--- src/rtl/pll_phase_stepper.sv ---
// ECP5 EHXPLLL dynamic phase sequencer: cmd -> setup, PHASESTEP pulses, optional PHASELOADREG, settle.
// Latency 1+SETUP+2*PULSE*(count+load)+SETTLE cycles; cmd_ready low while busy or unlocked.
module pll_phase_stepper #(
   parameter int OUT_DIV       = 15,
   parameter int POS_W         = 7,
   parameter int SETUP_CYCLES  = 2,
   parameter int PULSE_CYCLES  = 4,
   parameter int SETTLE_CYCLES = 16
) (
   input  logic               clk,
   input  logic               resetn,
   input  logic               pll_locked,
   input  logic               cmd_valid,
   output logic               cmd_ready,
   input  logic [1:0]         cmd_sel,
   input  logic               cmd_dir,
   input  logic [7:0]         cmd_count,
   input  logic               cmd_load,
   output logic               done,
   output logic               err,
   output logic [4*POS_W-1:0] phase_pos,
   output logic [1:0]         phasesel,
   output logic               phasedir,
   output logic               phasestep,
   output logic               phaseloadreg
);

   typedef enum logic [2:0] {
      WAIT_LOCK, IDLE, SETUP, STEP_LO, STEP_HI, LOAD_LO, LOAD_HI, SETTLE
   } state_t;

   localparam int PERIOD = 8 * OUT_DIV;
   localparam logic [POS_W-1:0] POS_MAX = POS_W'(PERIOD - 1);

   state_t            state, state_nxt;
   logic [15:0]       cnt, cnt_load;
   logic [7:0]        rem;
   logic              load_q;
   logic              accept, lock_loss, tick;
   logic [POS_W-1:0]  pos [4];

   assign cmd_ready = (state == IDLE);
   assign accept    = cmd_valid && cmd_ready && pll_locked;
   assign lock_loss = !pll_locked && (state != WAIT_LOCK);
   assign tick      = (cnt == 16'd0);

   always_ff @(posedge clk) begin
      if (!resetn) state <= WAIT_LOCK;
      else         state <= state_nxt;
   end

   always_comb begin
      state_nxt = state;
      case (state)
         WAIT_LOCK: if (pll_locked) state_nxt = IDLE;
         IDLE:      if (accept) state_nxt = SETUP;
         SETUP, STEP_HI:
            if (tick) begin
               if (rem != 8'd0)  state_nxt = STEP_LO;
               else if (load_q)  state_nxt = LOAD_LO;
               else              state_nxt = SETTLE;
            end
         STEP_LO:   if (tick) state_nxt = STEP_HI;
         LOAD_LO:   if (tick) state_nxt = LOAD_HI;
         LOAD_HI:   if (tick) state_nxt = SETTLE;
         SETTLE:    if (tick) state_nxt = IDLE;
         default:   state_nxt = WAIT_LOCK;
      endcase
      // Lock loss overrides every in-flight transition, including an accept.
      if (lock_loss) state_nxt = WAIT_LOCK;
   end

   always_comb begin
      cnt_load = 16'd0;
      case (state_nxt)
         SETUP:                              cnt_load = 16'(SETUP_CYCLES - 1);
         STEP_LO, STEP_HI, LOAD_LO, LOAD_HI: cnt_load = 16'(PULSE_CYCLES - 1);
         SETTLE:                             cnt_load = 16'(SETTLE_CYCLES - 1);
         default:                            cnt_load = 16'd0;
      endcase
   end

   always_ff @(posedge clk) begin
      if (!resetn) begin
         cnt          <= 16'd0;
         rem          <= 8'd0;
         load_q       <= 1'b0;
         done         <= 1'b0;
         err          <= 1'b0;
         phasesel     <= 2'd0;
         phasedir     <= 1'b0;
         phasestep    <= 1'b1;
         phaseloadreg <= 1'b1;
         for (int k = 0; k < 4; k++) pos[k] <= '0;
      end else begin
         cnt          <= (state_nxt != state) ? cnt_load : (tick ? cnt : cnt - 16'd1);
         done         <= (state == SETTLE) && (state_nxt == IDLE);
         phasestep    <= (state_nxt != STEP_LO);
         phaseloadreg <= (state_nxt != LOAD_LO);
         if (accept) begin
            phasesel <= cmd_sel;
            phasedir <= cmd_dir;
            rem      <= cmd_count;
            load_q   <= cmd_load;
            err      <= 1'b0;
         end else if (lock_loss && state != IDLE) begin
            err <= 1'b1;
         end
         // Position advances together with the rising edge of PHASESTEP.
         if (state == STEP_LO && state_nxt == STEP_HI) begin
            rem <= rem - 8'd1;
            if (phasedir)
               pos[phasesel] <= (pos[phasesel] == POS_MAX) ? '0 : pos[phasesel] + 1'b1;
            else
               pos[phasesel] <= (pos[phasesel] == '0) ? POS_MAX : pos[phasesel] - 1'b1;
         end
      end
   end

   for (genvar g = 0; g < 4; g++) begin : g_pos
      assign phase_pos[g*POS_W +: POS_W] = pos[g];
   end

endmodule

--- config.mk ---
export PLATFORM = ihp-sg13g2
export DESIGN_NAME = pll_phase_stepper
export DESIGN_NICKNAME = d
export VERILOG_FILES = /design/src/rtl/pll_phase_stepper.sv
export SDC_FILE = /design/constraint.sdc
export NUM_CORES = 1
export LEC_CHECK = 0
export ABC_AREA = 1
export BUFFER_PORTS_ARGS = -buffer_cell sg13g2_buf_2
export CORE_MARGIN = 25
export CORE_UTILIZATION = 60
export CTS_BUF_LIST = sg13g2_buf_4 sg13g2_buf_8
export CTS_CLUSTER_SIZE = 8
export DETAILED_ROUTE_END_ITERATION = 10
export HOLD_SLACK_MARGIN = 0.12
export PLACE_DENSITY_LB_ADDON = 0.05
export SLEW_MARGIN = 20
export SYNTH_ARGS = -nofsm -noshare
export SYNTH_HDL_FRONTEND = slang
export SYNTH_SLANG_ARGS = --single-unit
--- constraint.sdc ---
create_clock -name clk -period 2.84 [get_ports clk]
set_clock_uncertainty 0.05 [all_clocks]
set_input_delay 0.284 -clock clk [delete_from_list [all_inputs] [get_ports clk]]
set_output_delay 0.284 -clock clk [all_outputs]
set_load 0.005 [all_outputs]
**After elaboration in Yosys (flattened, before gate mapping)**

Memory sizes are Yosys's and may differ from the RTL's. A register that Yosys moved wholly into a read port is not among the register bits.
Cells that the tools add are included.

- Register bits after elaboration: 35
- Bits in latches: 0
- Memory bits (writable): 28
- Memory bits (read-only): 0
- Memories kept: 1

- Add/sub/neg operators: 4
- Multiply operators: 0
- Divide/modulo/power cells: 0
- Order comparisons: 0
- Equal/unequal tests: 20
- Shift operators: 0
- Mux-type cells: 33
- Bitwise logic cells: 2
- Reductions and logical operators: 17

Memory list:

| name | depth | width | read ports | clocked after Yosys merged registers in | wr ports | line | text |
|---|---|---|---|---|---|---|---|
| pos | 4 | 7 | 5 | 1 | 4 | 40 | `logic [POS_W-1:0] pos [4];` |

Operators by type and width:

| cell | count |
|---|---|
| 16-bit two-way mux | 2 |
| 7-bit two-way mux | 4 |
| 3-bit two-way mux | 9 |
| 3-bit == test (second input constant) | 8 |
| 3-bit case mux with 7 select lines | 1 |
| 16-bit logical NOT | 1 |
| 8-bit two-way mux | 2 |
| 16-bit by 1-bit subtractor with 16-bit output (second input constant) | 1 |
| 3-bit by 2-bit == test with 1-bit output (second input constant) | 4 |
| 4-bit case mux with 3 select lines | 1 |
| 1-bit two-way mux | 10 |
| 2-bit two-way mux | 4 |
| 8-bit nonzero test | 1 |
| 8-bit by 1-bit subtractor with 8-bit output (second input constant) | 1 |
| 7-bit by 1-bit adder with 7-bit output (second input constant) | 1 |
| 7-bit == test (second input constant) | 1 |
| 7-bit logical NOT | 1 |
| 7-bit OR reduction | 1 |
| 7-bit by 1-bit subtractor with 7-bit output (second input constant) | 1 |
| 3-bit by 1-bit == test with 1-bit output (second input constant) | 2 |
| 1-bit logical AND | 6 |
| 2-bit OR reduction | 2 |
| 4-bit OR reduction | 1 |
| 3-bit logical NOT | 1 |
| 10 further kinds | 10 |

**Longest topological paths before layout**

Gate-level depths: netlist of the first run.

- Depth in word-level cells: 14
- Depth in mapped cells: 19
- Mapped depth without buffers: 18

**Worst setup path after synthesis of the first run**

No wires, ideal clock.

- Kind: flip-flop to flip-flop
- Start point: register cnt[0]
- End point: memory pos[0][2]
- Arrival: 1660 ps
- Slack: 1013 ps
- Cell stages (with the launch flop): 20
- Buffers on the path: 2
- Period minus slack after synthesis: 1827 ps
- Cells stage by stage: dfrbpq_1 > nor2_2 > nand3_1 > buf_2 > inv_4 > nand3_1 > nor3_2 > nand2b_1 > nand2_1 > nand2_2 > nand2_2 > nand3_1 > nor2_2 > buf_4 > nand4_1 > nand2_1 > nand2_1 > nand2_2 > nand2_1 > nand2_1

RTL lines:

| element | line | text |
|---|---|---|
| start, declared | 36 | `logic [15:0] cnt, cnt_load;` |
| start signal, assigned | 96 | `cnt <= (state_nxt != state) ? cnt_load : (tick ? cnt : cnt - 16'd1);` |
| end, declared | 40 |  |

==> metrics.md, run 1 <==
| Metric | Value |
|---|---|
| Area of placed instances | `7550 µm²` |
| I/O Pins | `52` |
| Number of global-route vias before repair | `3358` |
| # resized after CTS | `0` |
| Routing usage on Metal3 | `10.0%` |
| Synth area leader | `dfrbpq_1` |
| H-tree levels | `4` |
| Maximum fanout along the worst path | `7` |
| Max Cap Viol | `0` |
| Sink Count | `65` |
| Hold Path Cell Cnt | `3` |
| Post-route ant nets | `0` |
| Grt ovf | `0` |
| Clock Latency Late Sink | `0.33 ns` |
| DPL Wire Length | `10100 µm` |
| Antenna violations before repair | `0` |
| Initial Utilization | `62.3%` |
| Most common cell in the netlist | `nand2_1` |
| Reg2reg end | `pos[3][3]` |
| PwrDens | `318 nW/µm²` |
| Number of tapcells | `0` |
| Synth area leaders | `dfrbpq_1, nand2_1, o21ai_1, a21oi_1, nor2_1` |
| Final hold violations | `0` |
| Slew margin rel. | `88.6%` |
| Worst slew pin tran | `0.287 ns` |
| Synth cell count leaders | `nand2_1, dfrbpq_1, o21ai_1, inv_1, a21oi_1` |
| Metal2 GRT Util | `20.7%` |
| Setup TNS | `0 ns` |
| RSZ-0062 raised after global routing | `false` |
| IO buf count | `51` |
| First-pass GRT wire length | `20200 µm` |
| Die X | `155 µm` |
| Synth Instances | `475` |
| Max-fanout violation count | `1` |
| Post-synthesis sequential area ratio | `48.1%` |
| CP Capture Type | `flip-flop` |
| Leakage power | `193 nW` |
| Worst Setup Path Type | `reg -> reg` |
| Setup violators final | `0` |
| Fin Hold WS | `0.143 ns` |
| Layout cell share with drive strength beyond 1 | `15.0%` |
| Reg2Reg Depth | `15` |
| CP startpoint | `cnt[0]` |
| Fmax | `426 MHz` |
| Area grow syn2layout | `22.2%` |
| Die Ht | `155 µm` |
| Core Area | `10600 µm²` |
| WP data arrival | `2.49 ns` |
| Initial DRC count | `231` |
| Area share of the largest cell type after synthesis | `48.1%` |
| Slew Limit Fails | `0` |
| Min Tclk post-route | `2.35 ns` |
| Total power | `2.58 mW` |
| Worst Hold Class | `in -> reg` |
| Yosys warnings | `1` |
| Placement row count | `27` |
| Hold EP | `phasedir` |
| Reg-to-reg startpoint | `cnt[0]` |
| GR Util Metal4 | `0.362%` |
| Hold_sp | `cmd_dir` |
| Period utilisation layout | `82.7%` |
| Pin count of the biggest net entering global routing | `17` |
| Number of CTS-inserted buffers | `17` |
| Hold-fix buffers, CTS | `4` |
| CTS tree | `done` |
| Failing checks | `max-fanout violations` |
| Max IR drop VDD | `2.50 mV` |
| Die area | `24000 µm²` |
| Placer Congestion | `0.497` |
| Status | `finished with violations` |
| Mapped cell area | `6620 µm²` |
| Critical Path RT | `2.98 ns` |
| Yosys cell types | `29` |
| WL final | `12500 µm` |
| Synth Area per Inst | `13.9 µm²` |
| Cell area after layout | `8090 µm²` |
| Startpoint Class | `flip-flop` |
| Synth Register Bits | `65` |
| Vias per cell | `5.47` |
| Longest Clk Path Bufs | `2` |
| Post-CTS setup buffer count | `0` |
| Clock transition at path regs | `0.03 ns` |
| Reg2reg setup slack | `0.49 ns` |
| Drt pass-1 iters | `4` |
| Clk root buf | `buf_4` |
| Final layout net count | `631` |
| GRT busiest layer | `Metal2` |
| Vias post-DR | `3437` |
| Top FF cell, synth | `dfrbpq_1` |
| Tot GR Track Use | `7.44%` |
| Ant diodes | `0` |
| Drt wl/cell | `19.8 µm` |
| DR DRC count | `0` |
[cell families after synthesis]
family	count (synthesis)	share of synthesized area, %
and+or+nand+nor	226	28.1
AOI/OAI and AO/OA	99	13.7
buffers and inverters	68	6.47
DFF	65	48.1
xor gates and xnor gates	15	3.29
muxes	1	0.274
other	1	0.110
[report_power, final]
group | switching (mW) | internal, mW
Clock | 0.266 | 0.440
Combinational | 0.329 | 0.176
Sequential | 0.0356 | 1.33
Total | 0.631 | 1.94
[final cells by class]
cell class | instances | area (µm²)
multi-input combinational | 341 | 3000
tie | 65 | 472
timing repair buffer | 69 | 630
clock inverter | 15 | 81.6
inverter | 56 | 328
fill | 528 | 2540
clock buffer | 17 | 392
sequential | 65 | 3180
[metrics by stage]
| step | std cells | utilization [%] | setup WS, ns |
|---|---|---|---|
| 2_1_floorplan | 539 | - | 1.01 |
| 3_3_place_gp | 592 | 71.0 | 0.649 |
| 3_5_place_dp | 592 | 71.0 | 0.530 |
| 4_1_cts | 628 | 76.1 | 0.506 |
| 5_1_grt | 628 | 76.1 | 0.262 |
| 6_report | 628 | 76.1 | 0.491 |
[worst max-delay path by stage]
stage | end | slack [ns] | cells past startpoint
6_report | pos[3][3] | 0.49 | 15
5_1_grt | pos[0][4] | 0.26 | 15
4_1_cts | pos[0][4] | 0.51 | 15
3_5_place_dp | pos[2][3] | 0.53 | 16
3_3_place_gp | pos[0][3] | 0.65 | 16
2_1_floorplan | pos[0][2] | 1.01 | 19
[routing by layer]
metal	part of all wire, %	routed length, µm
Metal4	5.7	711
Metal2	57	7050
Metal3	38	4690
Metal5	0.16	20
[registers in the layout, indices dropped and copies added, names as in the netlist, named ones only]
signal        flops
pos              28
cnt              16
rem               8
state             3
phasesel          2
done              1
err               1
load_q            1
phasedir          1
phaseloadreg      1
phasestep         1
[placed cells by master (no fill, tap or decap), drive strengths merged, types with 4 or more instances in the layout]
| cell | instances |
|---|---|
| dfrbpq | 65 |
| nand2b | 8 |
| tiehi | 65 |
| inv | 71 |
| nand2 | 121 |
| dlygate4sd3 | 4 |
| a21oi | 39 |
| o21ai | 56 |
| xnor2 | 13 |
| nand4 | 7 |
| nor3 | 13 |
| nor2 | 44 |
| nand3 | 27 |
| buf | 82 |
[worst max-delay path, stage by stage, from the launching register on]
cell and delay (ns):
dfrbpq_1 0.22, nor2_2 0.08, nand3_1 0.26, inv_4 0.06
nand3_1 0.17, nor3_2 0.23, nand2b_1 0.10, nand2_1 0.05
nand2_2 0.06, nand2_2 0.05, nand3_1 0.11, nor2_2 0.14
nand3_1 0.21, o21ai_1 0.27, nand2_1 0.10, o21ai_1 0.06
Power figures use the tool's default switching activity.
==> run 2: changes to the inputs <==
- CORE_UTILIZATION: 60 -> 59
- clock period: 2.84 -> 2.2 ns (I/O delays scaled with it)
==> run 2 against run 1 <==
Effect of this change: the flow still finishes with violations (max-fanout violations); register-to-register slack got worse by 0.43 ns; global-route usage rose by 0.095 points; non-clock buffer count rose by 43; sequential share of layout area fell by 2.1 points; via count rose by 7.3%; sequential power rose by 30%; die area rose by 1.1%; critical path depth rose by 3; wire length rose by 8.1%; fmax rose by 10%; core utilization rose by 3.7 points; critical path type unchanged; highest routed layer unchanged.
==> metrics.md, run 2 (same netlist as run 1, synthesis figures left out) <==
| Metric | Value |
|---|---|
| Status | `finished with violations` |
| Failing checks | `max-fanout violations` |
| IO buf count | `51 (unchanged)` |
| Antenna violations before repair | `0 (unchanged)` |
| Net Sw Frac | `25.2% (+0.76 points)` |
| Ant diodes | `0 (unchanged)` |
| Worst slew pin tran | `0.253 ns (-0.0335 ns)` |
| Number of global-route vias before repair | `3469 (+3.3%)` |
| Initial Utilization | `61.7% (-0.57 points)` |
| Longest Clk Path Bufs | `2 (unchanged)` |
| RSZ-0062 raised after global routing | `true` |
| Maximum fanout along the worst path | `5 (-2)` |
| DPL Wire Length | `10100 µm (about the same)` |
| Sink Count | `65 (unchanged)` |
| Multi-input gate area | `3050 µm² (+1.6%)` |
| H-tree levels | `4 (unchanged)` |
| Clock transition at path regs | `0.03 ns (about the same)` |
| Final hold violations | `0 (unchanged)` |
| Layout cell share with drive strength beyond 1 | `18.3% (+3.4 points)` |
| Final layout net count | `674 (+6.8%)` |
| Vias post-DR | `3688 (+7.3%)` |
| Commonest non-fill, non-tap cell in the layout | `nand2_1` |
| Placer Congestion | `0.511 (+2.8%)` |
| Cell area after layout | `8560 µm² (+5.8%)` |
| Period utilisation layout | `97.1% (+14 points)` |
| Die Ht | `156 µm (+0.57%)` |
| CTS tree | `done` |
| Metal4 wire len | `678 µm (-4.6%)` |
| I/O Pins | `52 (unchanged)` |
| Max IR drop VDD | `5.23 mV (+110%)` |
| Area of placed instances | `7640 µm² (+1.2%)` |
| Clock Latency Late Sink | `0.34 ns (about the same)` |
| Setup violators final | `0 (unchanged)` |
| Drt pass-1 iters | `5 (+1)` |
| Largest Register | `pos` |
| CP Capture Type | `flip-flop` |
| Fill count | `472 (-11%)` |
| Vias per cell | `5.50 (+0.43%)` |
| DR DRC count | `0 (unchanged)` |
| Combinational fraction of design power | `22.7% (+3.1 points)` |
| Placement row count | `27 (unchanged)` |
| Sequential power share | `50.8% (-2.2 points)` |
| Max Cap Viol | `0 (unchanged)` |
| Largest regs | `pos x28, cnt x16, rem x8` |
| Clk root buf | `buf_4` |
| WL final | `13500 µm (+8.1%)` |
| Max reg flops | `28 (unchanged)` |
| Number of CTS-inserted buffers | `17 (unchanged)` |
| Drt wl/cell | `20.1 µm (+1.2%)` |
| Number of tapcells | `0 (unchanged)` |
| Worst Hold Class | `in -> reg` |
| Metal3 WL post-DR | `5660 µm (+21%)` |
| Tot GR Track Use | `7.54% (+0.095 points)` |
| Fmax | `468 MHz (+10%)` |
| Min Tclk post-route | `2.14 ns (-0.213 ns)` |
| Critical Path RT | `2.36 ns (-0.62 ns)` |
| Initial DRC count | `274 (+19%)` |
| PwrDens | `406 nW/µm² (+28%)` |
| Commonest non-fill, non-tap cells in the layout | `nand2_1, tiehi, inv_1, dfrbpq_1, buf_2` |
| First-pass GRT wire length | `20800 µm (+3.1%)` |
| Area grow syn2layout | `29.3%` |
| Internal | `2.60 mW (+34%)` |
| Die area | `24300 µm² (+1.1%)` |
| Die X | `156 µm (+0.57%)` |
| Reg area | `3190 µm² (+0.28%)` |
| Layout Utilization | `79.8% (+3.7 points)` |
| WL Metal2 | `7080 µm (+0.44%)` |
| Clk network pwr share | `26.5% (-0.9 points)` |
| Worst Setup Path Type | `reg -> reg` |
| Pin count of the biggest net entering global routing | `17 (unchanged)` |
| Max-fanout violation count | `1 (unchanged)` |
| Leakage power | `187 nW (-3.4%)` |
| WP data arrival | `2.30 ns (-0.19 ns)` |
| Post-route ant nets | `0 (unchanged)` |
| Slew margin rel. | `89.9% (+1.3 points)` |
| Grt ovf | `0 (unchanged)` |
| Startpoint Class | `flip-flop` |
| Slew Limit Fails | `0 (unchanged)` |
| Psw | `878 µW (+39%)` |
| Core Area | `10700 µm² (+0.92%)` |
-- run 2: area by class of cell --
type / instances / share of cell area [%]
clock buffer: 17 / 4.58
clock inverter: 15 / 0.954
inverter: 56 / 3.86
multi-input combinational: 341 / 35.6
sequential: 65 / 37.3
tie: 65 / 5.51
timing repair buffer: 112 / 12.2
-- run 2: worst max-delay path, cell delays in order (launching register included) --
cell      delay, ns
dfrbpq_2       0.19
nor2_2         0.06
nand3_1        0.12
nor2_1         0.09
nand3_1        0.11
buf_4          0.11
nor3_2         0.12
nand2b_1       0.10
nand2_2        0.04
nand2_2        0.05
nand2_2        0.05
nand3_1        0.14
nor2_2         0.16
nand3_1        0.23
nand2_2        0.09
nand3_1        0.11
nand2_2        0.09
nand2_1        0.06
nand2_1        0.04
-- run 2: timing repair --
item | 4_1_cts | 5_1_grt
hold buffers | 12 | 0
resized for setup | 0 | 21
pin swaps | 2 | 19
setup endpoints to repair | 31 | 48
hold endpoints to repair | 13 | 0
setup buffers | 3 | 21
-- run 2: metrics by stage --
stage | worst slack (ns) | hold WS, ns | power (mW) | TNS, ns | std cells
floorplan | 0.373 | 0.221 | 2.28 | 0 | 539
finish | 0.0644 | 0.141 | 3.48 | 0 | 671
detailed placement | -0.0681 | 0.245 | 2.46 | -1.08 | 603
global placement | -0.0397 | 0.240 | 2.44 | -0.362 | 603
global route | -0.109 | 0.125 | 3.65 | -3.44 | 671
CTS | 0.00951 | 0.134 | 3.41 | 0 | 650
-- run 2: worst paths after layout --
check | from | to | slack [ns] | depth (start not counted)
worst max register to register | cnt[9] | pos[1][2] | 0.06 | 18
worst max-delay path | cnt[9] | pos[1][2] | 0.06 | 18
worst min-delay path | cmd_count[0] | rem[0] | 0.14 | 4
worst min register to register | load_q | load_q | 0.25 | 2
-- run 2: routing by layer --
layer   part of all wire [%]  global-route usage [%]  vias up
Metal1                     -                       -     1908
Metal2                    53                    19.2     1621
Metal3                    42                    11.7      152
Metal4                   5.0                   0.151        7
Metal5                  0.42                       0        -
-- run 2: power groups by stage --
stage | combinational [mW] | sequential [mW] | clock (mW)
detailed placement | 0.680 | 1.78 | 0
finish | 0.791 | 1.77 | 0.921
CTS | 0.712 | 1.76 | 0.932
global placement | 0.664 | 1.78 | 0
global route | 0.887 | 1.77 | 0.989
floorplan | 0.513 | 1.76 | 0
==> run 3: changes to the inputs <==
- RECOVER_POWER: default -> 25
==> run 3 against run 2 <==
Effect of this change: the flow still finishes with violations (max-fanout violations); cell count did not move; register-to-register slack barely moved; combinational power hardly changed; total power hardly changed; hold slack improved by 0.00070 ns; first-iteration DRC count rose by 26%.
==> metrics.md, run 3 (same netlist as run 1, synthesis figures left out) <==
| Metric | Value |
|---|---|
| Status | `finished with violations` |
| Failing checks | `max-fanout violations` |
| RSZ-0062 raised after global routing | `true` |
| Critical path's slowest cell | `nand3_1` |
| Vias post-DR | `3706 (+0.49%)` |
| Max-fanout violation count | `1 (unchanged)` |
| Slew margin rel. | `89.9% (about the same)` |
| Worst Hold Class | `in -> reg` |
| H-tree levels | `4 (unchanged)` |
| CTS tree | `done` |
| Tot GR Track Use | `7.54% (unchanged)` |
| Worst Setup Path Type | `reg -> reg` |
| Period utilisation layout | `96.9% (-0.17 points)` |
| DPL Wire Length | `10100 µm (unchanged)` |
| Number of tapcells | `0 (unchanged)` |
| Initial Utilization | `61.7% (unchanged)` |
| Drt wl/cell | `20.0 µm (-0.19%)` |
| Drt pass-1 iters | `5 (unchanged)` |
| Number of global-route vias before repair | `3469 (unchanged)` |
| Fill count | `480 (+1.7%)` |
| Maximum fanout along the worst path | `5 (unchanged)` |
| Setup violators final | `0 (unchanged)` |
| Clk root buf | `buf_4` |
| Largest Register | `pos` |
| Core Area | `10700 µm² (unchanged)` |
| Net Sw Frac | `25.3% (about the same)` |
| Psw | `879 µW (about the same)` |
| Reg2Reg Depth | `17 (-1)` |
| Crit-path cells | `nor2_2, nand3_1, nor2_1, nand3_1, buf_4, nor3_2, nand2b_1, nand2_2, nand2_2, nand2_2, nand3_1, nor2_2, nand3_1, o21ai_1, buf_2, nand2_2, o21ai_1` |
| IO buf count | `51 (unchanged)` |
| Startpoint Class | `flip-flop` |
| Antenna violations before repair | `0 (unchanged)` |
| Hold_sp | `cmd_count[0]` |
| Reg area | `3190 µm² (unchanged)` |
| Clock Latency Late Sink | `0.33 ns (about the same)` |
| Post-route ant nets | `0 (unchanged)` |
| Area grow syn2layout | `28.7%` |
| Sequential power share | `50.8% (about the same)` |
| Die area | `24300 µm² (unchanged)` |
| Leakage power | `187 nW (+0.27%)` |
| Reg2reg end | `pos[3][3]` |
| WL final | `13500 µm (-0.19%)` |
| Initial DRC count | `345 (+26%)` |
| Reg-to-reg startpoint | `cnt[10]` |
| Grt ovf | `0 (unchanged)` |
| Ant diodes | `0 (unchanged)` |
| Final hold violations | `0 (unchanged)` |
| CP Capture Type | `flip-flop` |
| Min Tclk post-route | `2.13 ns (-0.00365 ns)` |
| Internal | `2.60 mW (about the same)` |
| Sink Count | `65 (unchanged)` |
| Vias per cell | `5.52 (+0.49%)` |
| Die Ht | `156 µm (unchanged)` |
| Total power | `3.48 mW (about the same)` |
| Clock transition at path regs | `0.03 ns (about the same)` |
| Placer Congestion | `0.511 (unchanged)` |
| Clk network pwr share | `26.5% (about the same)` |
| Pre-CTS setup slack | `-0.0681 ns (unchanged)` |
| Reg2reg setup slack | `0.07 ns (about the same)` |
| Multi-input gate area | `3050 µm² (unchanged)` |
| Worst slew pin tran | `0.254 ns (+0.00111 ns)` |
| Largest regs | `pos x28, cnt x16, rem x8` |
| Longest Clk Path Bufs | `2 (unchanged)` |
| Setup crit end | `pos[3][3]` |
| WP data arrival | `2.28 ns (-0.02 ns)` |
| Die X | `156 µm (unchanged)` |
| Fmax | `469 MHz (+0.17%)` |
| PwrDens | `408 nW/µm² (+0.45%)` |
| Placement row count | `27 (unchanged)` |
| PnR worst setup slack | `0.0681 ns (+0.00365 ns)` |
| Number of CTS-inserted buffers | `17 (unchanged)` |
| Commonest non-fill, non-tap cells in the layout | `nand2_1, tiehi, inv_1, buf_1, dfrbpq_1` |
| Max reg flops | `28 (unchanged)` |
| DR DRC count | `0 (unchanged)` |
| CP peak stage delay | `0.23 ns (about the same)` |
| Final layout net count | `674 (unchanged)` |
| Pin count of the biggest net entering global routing | `17 (unchanged)` |
| First-pass GRT wire length | `20800 µm (unchanged)` |
| Commonest non-fill, non-tap cell in the layout | `nand2_1` |
| Max IR drop VDD | `5.02 mV (-4.0%)` |
| CP startpoint | `cnt[10]` |
| Max Cap Viol | `0 (unchanged)` |
| Critical Path RT | `2.35 ns (about the same)` |
| Slew Limit Fails | `0 (unchanged)` |
| Layout cell share with drive strength beyond 1 | `15.1% (-3.3 points)` |
| I/O Pins | `52 (unchanged)` |
| Combinational fraction of design power | `22.7% (about the same)` |
[run 3: power by group through the flow]
stage / Combinational (mW) / Sequential [mW] / Clock [mW]
final: 0.790 / 1.77 / 0.921
after global routing: 0.886 / 1.77 / 0.989
after CTS: 0.712 / 1.76 / 0.932
after detailed placement: 0.680 / 1.78 / 0
after global placement: 0.664 / 1.78 / 0
after floorplan: 0.513 / 1.76 / 0
[run 3: per-stage QoR]
stage | TNS, ns | util (%) | cell area, µm² | hold slack, ns | instances
5_1_grt | -3.44 | 79.4 | 8520 | 0.125 | 671
6_report | 0 | 79.4 | 8520 | 0.142 | 671
4_1_cts | 0 | 77.7 | 8340 | 0.134 | 650
2_1_floorplan | 0 | - | 7090 | 0.221 | 539
3_3_place_gp | -0.362 | 71.2 | 7640 | 0.240 | 603
3_5_place_dp | -1.08 | 71.2 | 7640 | 0.245 | 603
[run 3: area by class of cell]
class	instances	area share (%)
flip-flops and latches	65	37.5
multi-input cells	341	35.8
repair buffers	112	11.8
tie cells	65	5.54
clock buffers	17	4.60
inverters	56	3.87
clock inverters	15	0.958
[run 3: layer usage]
layer	track usage, %	up-vias	wire length (µm)
Metal5	0	-	57
Metal4	0.151	7	692
Metal3	11.7	157	5660
Metal2	19.2	1636	7050
Metal1	-	1906	-
[run 3: worst min-delay path by stage]
stage / to / slack, ns / depth (start not counted)
4_1_cts: rem[0] / 0.13 / 4
3_3_place_gp: load_q / 0.24 / 2
3_5_place_dp: load_q / 0.24 / 2
6_report: rem[0] / 0.14 / 4
5_1_grt: rem[0] / 0.13 / 4
2_1_floorplan: load_q / 0.22 / 2
[run 3: worst max-delay path, delay by kind of cell, from the launching register on]
kind | cells | cell delay [ns]
and+or+nand+nor | 13 | 1.31
buffers and inverters | 2 | 0.25
DFF | 1 | 0.20
AOI/OAI and AO/OA | 2 | 0.18
[run 3: what timing repair did]
item	4_1_cts	5_1_grt
setup buffers	3	21
gates resized for setup	0	21
hold buffers	12	0
pin swaps	2	19
setup endpoints to repair	31	48
endpoints found under the hold margin	13	0
